<file path="config.mk">
export PLATFORM = ihp-sg13g2
export DESIGN_NAME = audio_multi_pwm_out
export DESIGN_NICKNAME = d
export VERILOG_FILES = /design/src/rtl/audio_out_pkg.sv /design/src/rtl/audio_frame_fifo.sv /design/src/rtl/audio_multi_pwm_out.sv
export SDC_FILE = /design/constraint.sdc
export NUM_CORES = 1
export LEC_CHECK = 0
export ABC_CLOCK_PERIOD_IN_PS = 1400
export BUFFER_PORTS_ARGS = -buffer_cell sg13g2_buf_2
export CAP_MARGIN = 20
export CORE_MARGIN = 20
export CORE_UTILIZATION = 60
export DETAILED_ROUTE_END_ITERATION = 10
export GPL_ROUTABILITY_DRIVEN = 0
export PLACE_DENSITY_LB_ADDON = 0.1
export SLEW_MARGIN = 40
export SYNTH_ARGS = -nofsm -noshare
export SYNTH_HDL_FRONTEND = slang
export SYNTH_SLANG_ARGS = --single-unit
</file>
<file path="constraint.sdc">
create_clock -name clk_audio -period 1.4 [get_ports clk_audio]
set_input_delay 0.28 -clock clk_audio [delete_from_list [all_inputs] [get_ports clk_audio]]
set_output_delay 0.28 -clock clk_audio [all_outputs]
set_load 0.05 [all_outputs]
</file>
<file path="src/rtl/audio_out_pkg.sv">
// Shared width helpers for the multi-channel 1-bit audio output stage.
package audio_out_pkg;

   function automatic int unsigned frame_width(int unsigned channels, int unsigned sample_w);
      return channels * sample_w;
   endfunction

   function automatic int unsigned level_width(int unsigned depth);
      return $clog2(depth) + 1;
   endfunction

   // Midscale of an offset-binary sample: silence with no DC step at start-up.
   function automatic int unsigned midscale(int unsigned sample_w);
      return 1 << (sample_w - 1);
   endfunction

endpackage

</file>
<file path="src/rtl/audio_frame_fifo.sv">
// Single-clock frame FIFO: wrap-bit pointers, registered full flag, live level.
module audio_frame_fifo
   import audio_out_pkg::*;
#(
   parameter int unsigned WIDTH = 16,
   parameter int unsigned DEPTH = 4
) (
   input  logic                          clk,
   input  logic                          aclr_n,
   input  logic                          wr_en,
   input  logic [WIDTH-1:0]              wr_data,
   input  logic                          rd_en,
   output logic [WIDTH-1:0]              rd_data,
   output logic                          full,
   output logic                          empty,
   output logic [level_width(DEPTH)-1:0] level
);
   localparam int unsigned AW    = $clog2(DEPTH);
   localparam int unsigned LVL_W = level_width(DEPTH);

   logic [AW:0]      wr_ptr_q, wr_ptr_d;
   logic [AW:0]      rd_ptr_q, rd_ptr_d;
   logic             full_q, full_d;
   logic             do_wr, do_rd;
   logic [LVL_W-1:0] level_d;
   logic [WIDTH-1:0] mem_q [DEPTH];

   always_comb begin
      level    = wr_ptr_q - rd_ptr_q;
      do_wr    = wr_en && !full_q;
      do_rd    = rd_en && (level != '0);
      wr_ptr_d = wr_ptr_q + {{AW{1'b0}}, do_wr};
      rd_ptr_d = rd_ptr_q + {{AW{1'b0}}, do_rd};
      level_d  = wr_ptr_d - rd_ptr_d;
      full_d   = (level_d == LVL_W'(DEPTH));
   end

   always_ff @(posedge clk or negedge aclr_n) begin
      if (!aclr_n) begin
         wr_ptr_q <= '0;
         rd_ptr_q <= '0;
         full_q   <= 1'b0;
      end else begin
         wr_ptr_q <= wr_ptr_d;
         rd_ptr_q <= rd_ptr_d;
         full_q   <= full_d;
      end
   end

   // Storage carries no reset; the pointers alone define what is valid.
   always_ff @(posedge clk) begin
      if (do_wr) mem_q[wr_ptr_q[AW-1:0]] <= wr_data;
   end

   assign rd_data = mem_q[rd_ptr_q[AW-1:0]];
   assign full    = full_q;
   assign empty   = (level == '0);

endmodule

</file>
<file path="src/rtl/audio_multi_pwm_out.sv">
// N-channel PCM to 1-bit audio output: frame FIFO, period tick, PWM per channel.
// Define AUDIO_SIGMA_DELTA_EN to replace the PWM compare with first-order delta-sigma.
module audio_multi_pwm_out
   import audio_out_pkg::*;
#(
   parameter int unsigned CHANNELS   = 2,
   parameter int unsigned SAMPLE_W   = 8,
   parameter int unsigned FIFO_DEPTH = 4
) (
   input  logic                           clk_audio,
   input  logic                           aclr_n,
   input  logic                           in_valid,
   output logic                           in_ready,
   input  logic [CHANNELS*SAMPLE_W-1:0]   in_frame,
   output logic                           fifo_full,
   output logic [$clog2(FIFO_DEPTH):0]    fifo_level,
   output logic                           frame_strobe,
   output logic                           underrun,
   output logic [CHANNELS-1:0]            audio_out
);
   localparam int unsigned           FRAME_W  = frame_width(CHANNELS, SAMPLE_W);
   localparam logic [SAMPLE_W-1:0]   MIDSCALE = SAMPLE_W'(midscale(SAMPLE_W));

   logic [SAMPLE_W-1:0]                tick_q, tick_d;
   logic [CHANNELS-1:0][SAMPLE_W-1:0]  active_q, active_d;
   logic                               frame_strobe_q, frame_strobe_d;
   logic                               underrun_q, underrun_d;
   logic [CHANNELS-1:0]                audio_out_q, audio_out_d;
   logic [FRAME_W-1:0]                 head_frame;
   logic                               fifo_empty;
   logic                               period_end, pop;

   audio_frame_fifo #(
      .WIDTH (FRAME_W),
      .DEPTH (FIFO_DEPTH)
   ) u_fifo (
      .clk     (clk_audio),
      .aclr_n  (aclr_n),
      .wr_en   (in_valid),
      .wr_data (in_frame),
      .rd_en   (period_end),
      .rd_data (head_frame),
      .full    (fifo_full),
      .empty   (fifo_empty),
      .level   (fifo_level)
   );

   always_comb begin
      period_end     = &tick_q;
      pop            = period_end && !fifo_empty;
      tick_d         = tick_q + SAMPLE_W'(1);
      active_d       = pop ? head_frame : active_q;
      frame_strobe_d = pop;
      underrun_d     = period_end && fifo_empty;
   end

   for (genvar c = 0; c < CHANNELS; c++) begin : g_chan
`ifdef AUDIO_SIGMA_DELTA_EN
      // Only the low bits persist; the carry out is the output bit itself.
      logic [SAMPLE_W-1:0] acc_q;
      logic [SAMPLE_W:0]   acc_d;

      assign acc_d          = {1'b0, acc_q} + {1'b0, active_q[c]};
      assign audio_out_d[c] = acc_d[SAMPLE_W];

      always_ff @(posedge clk_audio or negedge aclr_n) begin
         if (!aclr_n) acc_q <= '0;
         else         acc_q <= acc_d[SAMPLE_W-1:0];
      end
`else
      assign audio_out_d[c] = (tick_q < active_q[c]);
`endif
   end

   always_ff @(posedge clk_audio or negedge aclr_n) begin
      if (!aclr_n) begin
         tick_q         <= '0;
         active_q       <= {CHANNELS{MIDSCALE}};
         frame_strobe_q <= 1'b0;
         underrun_q     <= 1'b0;
         audio_out_q    <= '0;
      end else begin
         tick_q         <= tick_d;
         active_q       <= active_d;
         frame_strobe_q <= frame_strobe_d;
         underrun_q     <= underrun_d;
         audio_out_q    <= audio_out_d;
      end
   end

   assign in_ready     = !fifo_full;
   assign frame_strobe = frame_strobe_q;
   assign underrun     = underrun_q;
   assign audio_out    = audio_out_q;

endmodule

</file>
==> results of run 1 <==
path summary, 6_finish.rpt:
path,depth (start not counted),slack [ns],endpoint
setup / recovery,5,0.04,fifo_level[2]
hold / removal,2,0.16,u_fifo.mem_q[1][8]$_DFFE_PP_
setup reg to reg,9,0.09,active_q[9]$_DFFE_PN0P_
hold reg to reg,1,0.29,u_fifo.wr_ptr_q[2]$_DFF_PN0_
max in group asynchronous,2,0.94,active_q[12]$_DFFE_PN0P_
min in group asynchronous,2,0.29,active_q[2]$_DFFE_PN0P_
layer usage:
metal | share of wire | global-route usage | vias to the layer above
Metal3 | 0.45 | 0.111 | 26
Metal4 | 0.0089 | 0 | 0
Metal1 | - | - | 1491
Metal2 | 0.54 | 0.170 | 1285
Metal5 | 0 | 0 | -
power groups by stage:
| stage | registers, mW | logic, mW | clock network (mW) |
|---|---|---|---|
| 3_5_place_dp | 5.56 | 1.69 | 0 |
| 6_report | 5.51 | 1.78 | 1.59 |
| 4_1_cts | 5.53 | 1.72 | 1.63 |
| 5_1_grt | 5.59 | 1.93 | 1.72 |
| 3_3_place_gp | 5.54 | 1.64 | 0 |
| 2_1_floorplan | 5.42 | 1.40 | 0 |
per-stage QoR:
step	power [mW]	cell area [um2]
floorplan	6.82	8890
global placement	7.18	9090
detailed placement	7.26	9090
CTS	8.87	9580
global route	9.23	9670
finish	8.89	9670
synthesized netlist by cell type (2+ instances only):
library cell,instances,area (um2)
nor2b_1,3,27.2
a221oi_1,2,29.0
nand2_1,12,87.1
nor4_1,5,54.4
nand4_1,4,43.5
buf_4,2,29.0
mux2_2,6,120
nor2_1,9,65.3
xor2_1,5,72.6
nand3_1,7,63.5
or2_1,2,18.1
nor3_1,7,63.5
xnor2_1,14,203
a21oi_1,2,18.1
buf_8,6,142
buf_2,12,109
o21ai_1,10,90.7
mux4_1,17,648
nand2b_1,12,109
a22oi_1,2,21.7
dfrbpq_1,99,4850
nand2_2,2,21.8
mux2_1,73,1320
inv_1,13,70.8
final cells by class:
cell class,count,area (um2)
Inverter,14,88.9
Timing Repair Buffer,64,624
Sequential cell,99,4860
Clock buffer,17,392
Fill cell,565,3720
Multi-Input combinational cell,200,3170
Clock inverter,13,70.8
Tie cell,64,464
flip-flops by register name, summed over array words and instances, names as in the netlist:
signal	flops
u_fifo.mem_q	64
active_q	16
tick_q	8
u_fifo.rd_ptr_q	3
u_fifo.wr_ptr_q	3
audio_out	2
frame_strobe	1
u_fifo.full	1
underrun	1
what timing repair did:
action                     CTS  global route
resized for setup            3             9
pin swaps                    0             3
setup buffers                2             6
setup endpoints to repair    2             3
critical path, delay by kind of cell, from the launching register on:
kind	cells	cell delay, ns
AND/OR/NAND/NOR	2	0.13
AO/OA/AOI/OAI	1	0.13
XOR/XNOR	1	0.17
flip-flops	1	0.19
buffers and inverters	1	0.12
cell families (layout without fill, tap and decap cells):
group	count (synthesis)	in the layout	share of synthesized area
mux	96	96	0.248
simple gates	68	68	0.0733
flops	99	99	0.575
xor+xnor	19	19	0.0327
buf+inv	36	108	0.0499
other cells	1	64	0.000860
compound gates	17	17	0.0204
==> impl_results.md, run 1 <==
- RSZ-0062 raised after global routing: yes
- Initial Util: 0.630
- Crit. Startpoint: u_fifo.wr_ptr_q[0]$_DFF_PN0_
- Setup WS post-layout: 0.0355 ns
- Metal3 routed WL: 5.47 mm
- CP Launch Type: register
- Worst skew pair latency: 0.34 ns
- Hold WC Path Type: input pin to register
- Placed insts: 434
- Largest buffer count on any clock path: 2
- Crit-path cells: nand2b_2 -> nor2_2 -> o21ai_1 -> xor2_1 -> buf_8
- Skew final: 0.00264 ns
- Via-to-Cell Ratio: 5.95
- First-pass iteration count of the detailed router: 4
- CTS Buf Count: 17
- Core area: 0.0134 mm2
- Avg Cell Area, Syn: 25.1 um2
- Horiz. Die Dim: 159 um
- VDD IR max: 10900 uV
- Well Taps: 0
- Final slew viol count: 0
- Ant. Diodes: 0
- Starting DRT DRC Count: 108
- Commonest non-fill, non-tap cell in the layout: dfrbpq_1
- Synthesis Warnings: 1
- Fmax: 733 MHz
- First-pass GRT wire length: 19.7 mm
- Wire length on Metal2: 6.65 mm
- H-tree levels: 4
- CP Capture Type: output pin
- GRT Total Usage: 0.0684
- Worst R2R Start: u_fifo.wr_ptr_q[0]$_DFF_PN0_
- Mapped Cells: 336
- Place WS: 0.109 ns
- Final TNS setup: 0 ns
- Final min period: 1.36 ns
- Row cnt: 30
- Nets: 479
- Flop pwr share: 0.621
- Switching share of power: 0.194
- Most frequent cells in the layout: 96 x dfrbpq_1, 73 x mux2_1, 64 x tiehi
- Post-route ant nets: 0
- Internal power: 7.16 mW
- Metal4 wire length: 109 um
- Setup Viol. Count Final: 0
- Port Buffers: 27
- HP Start: in_frame[8]
- Total Wirelength: 12.2 mm
- Cell variety after synth: 34
- DP HPWL: 9.30 mm
- Die H: 159 um
- Max-fanout violation count: 1
- Post-synth top flop: dfrbpq_1
- Root Driver: buf_4
- Layout Cells excl Fill: 471
- Die area: 0.0251 mm2
- Final period util: 0.975
- Critical path's slowest cell: dfrbpq_2
- Headroom to the max-slew limit: 0.908
- Vias in the first global route: 3087
- Status: finished, violations left
- Io pins: 28
- Slew @ Worst Pin: 0.230 ns
- CP required: 1.12 ns
- P_sw: 1.72 mW
- Mean routed wirelength per cell: 26.0 um
- GR Overflow Total: 0
- Crit-path max cell delay: 0.19 ns
- Clock sink count: 99
- Post-synthesis sequential area ratio: 0.575
- Worst EP arrival: 1.08 ns
- Comb power frac: 0.201
- Final Hold Violating Endpoints: 0
- Worst setup path class: register to output pin
- DRC: 0
- FF+latch count, synth: 99
- Synthesized area: 0.00844 mm2
- End-of-flow core utilization: 0.722
- TritonCTS clock tree: built
- Via count: 2802
- Synth-to-Final Area Change: 14.6%
- Violated checks: max-fanout violations
- Hold-fix buffers, CTS: 0
- Share of layout cells above drive strength 1: 0.155
- Initial antenna violation count: 0
- WHS: 0.156 ns
- Clock share of power: 0.179
- LEAKAGE: 297 nW
- Clk slew on worst S/H paths: 0.04 ns
- Power Density: 919 mW/mm2
- Critical path peak fanout: 4
- Largest net degree at the start of global routing: 17
- Max-cap violations: 0
Power figures use the tool's default switching activity.
==> run 2, diff against run 1 <==
--- a/config.mk
+++ b/config.mk
@@ -6,5 +6,5 @@
 export NUM_CORES = 1
 export LEC_CHECK = 0
-export ABC_CLOCK_PERIOD_IN_PS = 1400
+export ABC_CLOCK_PERIOD_IN_PS = 1520
 export BUFFER_PORTS_ARGS = -buffer_cell sg13g2_buf_2
 export CAP_MARGIN = 20
==> constraint.sdc (replaced) <==
create_clock -name clk_audio -period 1.52 [get_ports clk_audio]
set_input_delay 0.304 -clock clk_audio [delete_from_list [all_inputs] [get_ports clk_audio]]
set_output_delay 0.304 -clock clk_audio [all_outputs]
set_load 0.01 [all_outputs]
==> run 2 against run 1 <==
Against the previous run:
- the flow still finishes with violations (max-fanout violations)
- critical endpoint unchanged
- final cell count decreased by 1.7%
- first-iteration DRC count increased by 35%
- core utilization decreased by 0.98 points
- largest power group unchanged
- clock-buffer cell count unchanged
- combinational power decreased by 19%
- die area unchanged
==> impl_results.md, run 2 (synthesis results as in run 1) <==
- GRT Total Usage: 0.0665
- Family with the most delay on the worst path: flip-flops
- Clock share of power: 0.183
- Horiz. Die Dim: 159 um
- Setup Viol. Count Final: 0
- Hold WC Path Type: input pin to register
- Crit-path cells: nand2b_1 -> buf_1 -> nor2_1 -> o21ai_1 -> xor2_1 -> buf_2
- Worst Hold Depth: 2
- Row cnt: 30
- Worst skew pair latency: 0.34 ns
- Critical path's slowest cell: dfrbpq_1
- H-tree levels: 4
- Synth-to-Final Area Change: 13.0%
- Final min period: 1.42 ns
- RSZ-0062 raised after global routing: no
- Well Taps: 0
- First-pass GRT wire length: 19.0 mm
- Slew @ Worst Pin: 0.314 ns
- R2R Setup Slk: 0.18 ns
- Max reg flops: 64
- Worst setup path class: register to output pin
- Filler cells: 560
- Max-fanout violation count: 1
- Largest buffer count on any clock path: 2
- Clock sink count: 99
- Largest net degree at the start of global routing: 17
- Total Wirelength: 11.9 mm
- Io pins: 28
- Place WS: 0.114 ns
- VDD IR max: 5100 uV
- First-pass iteration count of the detailed router: 4
- Setup WS post-layout: 0.0958 ns
- Power Density: 837 mW/mm2
- R2r endpoint: active_q[8]$_DFFE_PN0P_
- LEAKAGE: 305 nW
- Critical path peak fanout: 3
- Commonest non-fill, non-tap cell in the layout: dfrbpq_1
- Headroom to the max-slew limit: 0.875
- Initial antenna violation count: 0
- Via-to-Cell Ratio: 5.91
- Hold Path End: u_fifo.mem_q[1][13]$_DFFE_PP_
- DP HPWL: 9.32 mm
- Die area: 0.0251 mm2
- Worst EP arrival: 1.12 ns
- Final period util: 0.937
- DRC: 0
- Post-route cell area: 0.00954 mm2
- WP buf/inv: 2
- Final Hold Violating Endpoints: 0
- GR Overflow Total: 0
- Cells on worst reg2reg path: 6
- Worst R2R Start: tick_q[1]$_DFF_PN0_
- Hold-fix buffers, CTS: 0
- P_sw: 1.46 mW
- Final TNS setup: 0 ns
- CP Capture Type: output pin
- CP required: 1.22 ns
- Ant. Diodes: 0
- Internal power: 6.52 mW
- Flop pwr share: 0.636
- Dpl cell area: 0.00906 mm2
- Max-cap violations: 0
- Violated checks: max-fanout violations
- Initial Util: 0.630
- CP Launch Type: register
- Crit. Startpoint: u_fifo.wr_ptr_q[0]$_DFF_PN0_
- Most frequent cells in the layout: 97 x dfrbpq_1, 73 x mux2_1, 64 x tiehi
- TritonCTS clock tree: built
- Via count: 2736
- Mean routed wirelength per cell: 25.8 um
- Nets: 471
- Status: finished, violations left
- Port Buffers: 27
- Die H: 159 um
- Clk slew on worst S/H paths: 0.04 ns
- Final slew viol count: 0
- Core area: 0.0134 mm2
- Vias in the first global route: 2945
- Post-route ant nets: 0
- Fmax: 702 MHz
- Crit-path max cell delay: 0.20 ns
- Starting DRT DRC Count: 146
- HP Start: in_frame[13]
- Share of layout cells above drive strength 1: 0.145
- CTS Buf Count: 17
- Switching share of power: 0.183
- Root Driver: buf_4
- Skew final: 0.00360 ns
- Comb power frac: 0.181
- Total power: 7.99 mW
[run 2: per-layer routing]
layer	track usage	up-vias	routed length [um]
Metal5	0	-	0
Metal4	0	0	181
Metal3	0.105	41	5210
Metal2	0.169	1224	6540
Metal1	-	1471	-
[run 2: layout make-up]
class / instances / area (um2) / share of cell area
timing repair buffer: 56 / 508 / 0.0533
inverter: 14 / 88.9 / 0.00932
multi-input combinational: 200 / 3160 / 0.331
tie: 64 / 464 / 0.0487
clock buffer: 17 / 392 / 0.0411
clock inverter: 13 / 70.8 / 0.00742
sequential: 99 / 4850 / 0.509
[run 2: power by group through the flow]
stage	Clock (mW)	Sequential (mW)	Combinational, mW
final	1.46	5.08	1.45
after detailed placement	0	5.13	1.46
after floorplan	0	4.98	1.22
after global routing	1.58	5.15	1.57
after CTS	1.49	5.09	1.47
after global placement	0	5.10	1.42
[run 2: worst max-delay path by stage]
stage | to | slack, ns | depth (start not counted)
final | fifo_level[2] | 0.1 | 6
after floorplan | u_fifo.mem_q[3][10]$_DFFE_PP_ | 0.37 | 6
after global routing | fifo_level[2] | 0.01 | 6
after detailed placement | u_fifo.mem_q[1][6]$_DFFE_PP_ | 0.11 | 6
after CTS | fifo_level[1] | 0.02 | 4
after global placement | u_fifo.mem_q[1][6]$_DFFE_PP_ | 0.19 | 6
[run 2: repair_timing]
| action | 4_1_cts | 5_1_grt |
|---|---|---|
| resized for setup | 0 | 3 |
| setup endpoints to repair | 1 | 2 |
| setup buffers | 1 | 0 |
[run 2: stage by stage]
| step | hold WS [ns] | util | std cells |
|---|---|---|---|
| after floorplan | 0.264 | - | 399 |
| after global placement | 0.276 | 0.677 | 432 |
| after detailed placement | 0.282 | 0.677 | 432 |
| after CTS | 0.163 | 0.712 | 463 |
| after global routing | 0.145 | 0.712 | 463 |
| final | 0.173 | 0.712 | 463 |
==> run 3, diff against run 2 <==
- CORE_MARGIN: 20 -> not set
- PLACE_DENSITY: not set -> 0.85
- PLACE_DENSITY_LB_ADDON: 0.1 -> not set
==> run 3 against run 2 <==
Against the previous run:
- the run still ends with max-fanout violations unresolved
- combinational power about the same
- sequential share of layout area grew 0.078 points
- via count is 0.18% higher
==> impl_results.md, run 3 (synthesis results as in run 1) <==
- Critical path peak fanout: 6
- End-of-flow core utilization: 0.688
- CTS Buf Count: 17
- Fmax: 705 MHz
- DP HPWL: 9.23 mm
- Final slew viol count: 0
- First-pass iteration count of the detailed router: 4
- Horiz. Die Dim: 154 um
- Most frequent cells in the layout: 98 x dfrbpq_1, 73 x mux2_1, 64 x tiehi
- Worst setup path class: register to output pin
- CP endpoint: fifo_level[2]
- Final Hold Violating Endpoints: 0
- Headroom to the max-slew limit: 0.850
- Crit-path max cell delay: 0.23 ns
- Cells on worst reg2reg path: 4
- Post-route ant nets: 0
- Skew final: 0.00306 ns
- Crit-path cells: nand2b_1 -> buf_2 -> nor2_1 -> o21ai_1 -> xor2_1 -> buf_2
- Comb power frac: 0.181
- GRT Total Usage: 0.0732
- Die area: 0.0236 mm2
- Initial Util: 0.610
- Metal4 wire length: 206 um
- Power Density: 840 mW/mm2
- Root Driver: buf_4
- Violated checks: max-fanout violations
- Clock share of power: 0.183
- R2r endpoint: u_fifo.mem_q[2][7]$_DFFE_PP_
- Clock sink count: 99
- Final TNS setup: 0 ns
- Wire length on Metal2: 6.86 mm
- Commonest non-fill, non-tap cell in the layout: dfrbpq_1
- Flop pwr share: 0.635
- Core area: 0.0138 mm2
- TritonCTS clock tree: built
- Via count: 2741
- Metal3 routed WL: 4.95 mm
- Setup WS post-layout: 0.101 ns
- DRC: 0
- Final period util: 0.934
- Setup bufs post-CTS: 0
- R2R Setup Slk: 0.20 ns
- Status: finished, violations left
- Worst R2R Start: u_fifo.wr_ptr_q[1]$_DFF_PN0_
- Share of layout cells above drive strength 1: 0.141
- Internal power: 6.52 mW
- LEAKAGE: 337 nW
- Setup Viol. Count Final: 0
- P_sw: 1.48 mW
- Well Taps: 0
- H-tree levels: 4
- Critical path's slowest cell: dfrbpq_2
- Final min period: 1.42 ns
- Via-to-Cell Ratio: 5.95
- Worst skew pair latency: 0.34 ns
- Max-fanout violation count: 1
- Max-cap violations: 0
- Switching share of power: 0.185
- Layout Cells excl Fill: 461
- CP Capture Type: output pin
- Placed insts: 431
- Clk slew on worst S/H paths: 0.04 ns
- Largest buffer count on any clock path: 2
- Vias in the first global route: 2943
- Io pins: 28
- Nets: 469
- Mean routed wirelength per cell: 26.1 um
- Port Buffers: 27
- Ant. Diodes: 0
- Initial antenna violation count: 0
- Crit-path most repeated cell: buf_2
- VDD IR max: 8480 uV
- RSZ-0062 raised after global routing: no
- Worst EP arrival: 1.12 ns
- Synth-to-Final Area Change: 12.8%
- GR Overflow Total: 0
- Die H: 154 um
- Starting DRT DRC Count: 92
- Total Wirelength: 12.0 mm
- CP required: 1.22 ns
- Place WS: 0.145 ns
- Hold WC Path Type: input pin to asynchronous set/reset pin
- Max reg flops: 64
- Largest net degree at the start of global routing: 17
- Slew @ Worst Pin: 0.375 ns
- CP Launch Type: register
- Row cnt: 31
- Hold-fix buffers, CTS: 0
- Crit. Startpoint: u_fifo.rd_ptr_q[0]$_DFF_PN0_
- First-pass GRT wire length: 19.3 mm
==> run 3: metal layers <==
| metal | up-vias | track usage | share of wire |
|---|---|---|---|
| Metal5 | - | 0 | 0 |
| Metal4 | 0 | 0 | 0.017 |
| Metal3 | 54 | 0.107 | 0.41 |
| Metal2 | 1226 | 0.196 | 0.57 |
| Metal1 | 1461 | - | - |
==> run 3: what timing repair did <==
item | 4_1_cts | 5_1_grt
hold endpoints to repair | 0 | 0
setup endpoints to repair | 0 | 1
resized for setup | 0 | 2
==> run 3: worst max-delay path, delay by kind of cell, from the launching register on <==
family | cells | cell delay [ns]
AND/OR/NAND/NOR | 2 | 0.16
buffers and inverters | 2 | 0.21
AO/OA/AOI/OAI | 1 | 0.07
flip-flops | 1 | 0.23
XOR/XNOR | 1 | 0.11
==> run 3: metrics by stage <==
stage	cell area, um2	hold slack [ns]	total power, mW
3_5_place_dp	9050	0.287	6.58
6_report	9520	0.179	8.00
4_1_cts	9510	0.165	8.05
3_3_place_gp	9050	0.284	6.51
5_1_grt	9520	0.147	8.33
2_1_floorplan	8890	0.264	6.20
==> run 3: power groups by stage <==
| stage | logic (mW) | clock network, mW | registers (mW) |
|---|---|---|---|
| floorplan | 1.22 | 0 | 4.98 |
| global placement | 1.42 | 0 | 5.09 |
| detailed placement | 1.45 | 0 | 5.13 |
| CTS | 1.47 | 1.49 | 5.09 |
| global route | 1.59 | 1.58 | 5.15 |
| finish | 1.45 | 1.47 | 5.08 |
==> run 3: worst min-delay path by stage <==
stage,start,endpoint
after global routing,in_frame[14],u_fifo.mem_q[2][14]$_DFFE_PP_
after global placement,u_fifo.rd_ptr_q[2]$_DFF_PN0_,u_fifo.rd_ptr_q[2]$_DFF_PN0_
final,aclr_n,tick_q[1]$_DFF_PN0_
after CTS,in_frame[14],u_fifo.mem_q[3][14]$_DFFE_PP_
after floorplan,u_fifo.wr_ptr_q[2]$_DFF_PN0_,u_fifo.wr_ptr_q[2]$_DFF_PN0_
after detailed placement,u_fifo.rd_ptr_q[2]$_DFF_PN0_,u_fifo.rd_ptr_q[2]$_DFF_PN0_
==> run 3: area by class of cell <==
cell class	instances	area, um2
Clock inverter	13	70.8
Clock buffer	17	392
Tie cell	64	464
Multi-Input combinational cell	200	3160
Sequential cell	99	4850
Fill cell	583	4320
Timing Repair Buffer	54	492
Inverter	14	88.9
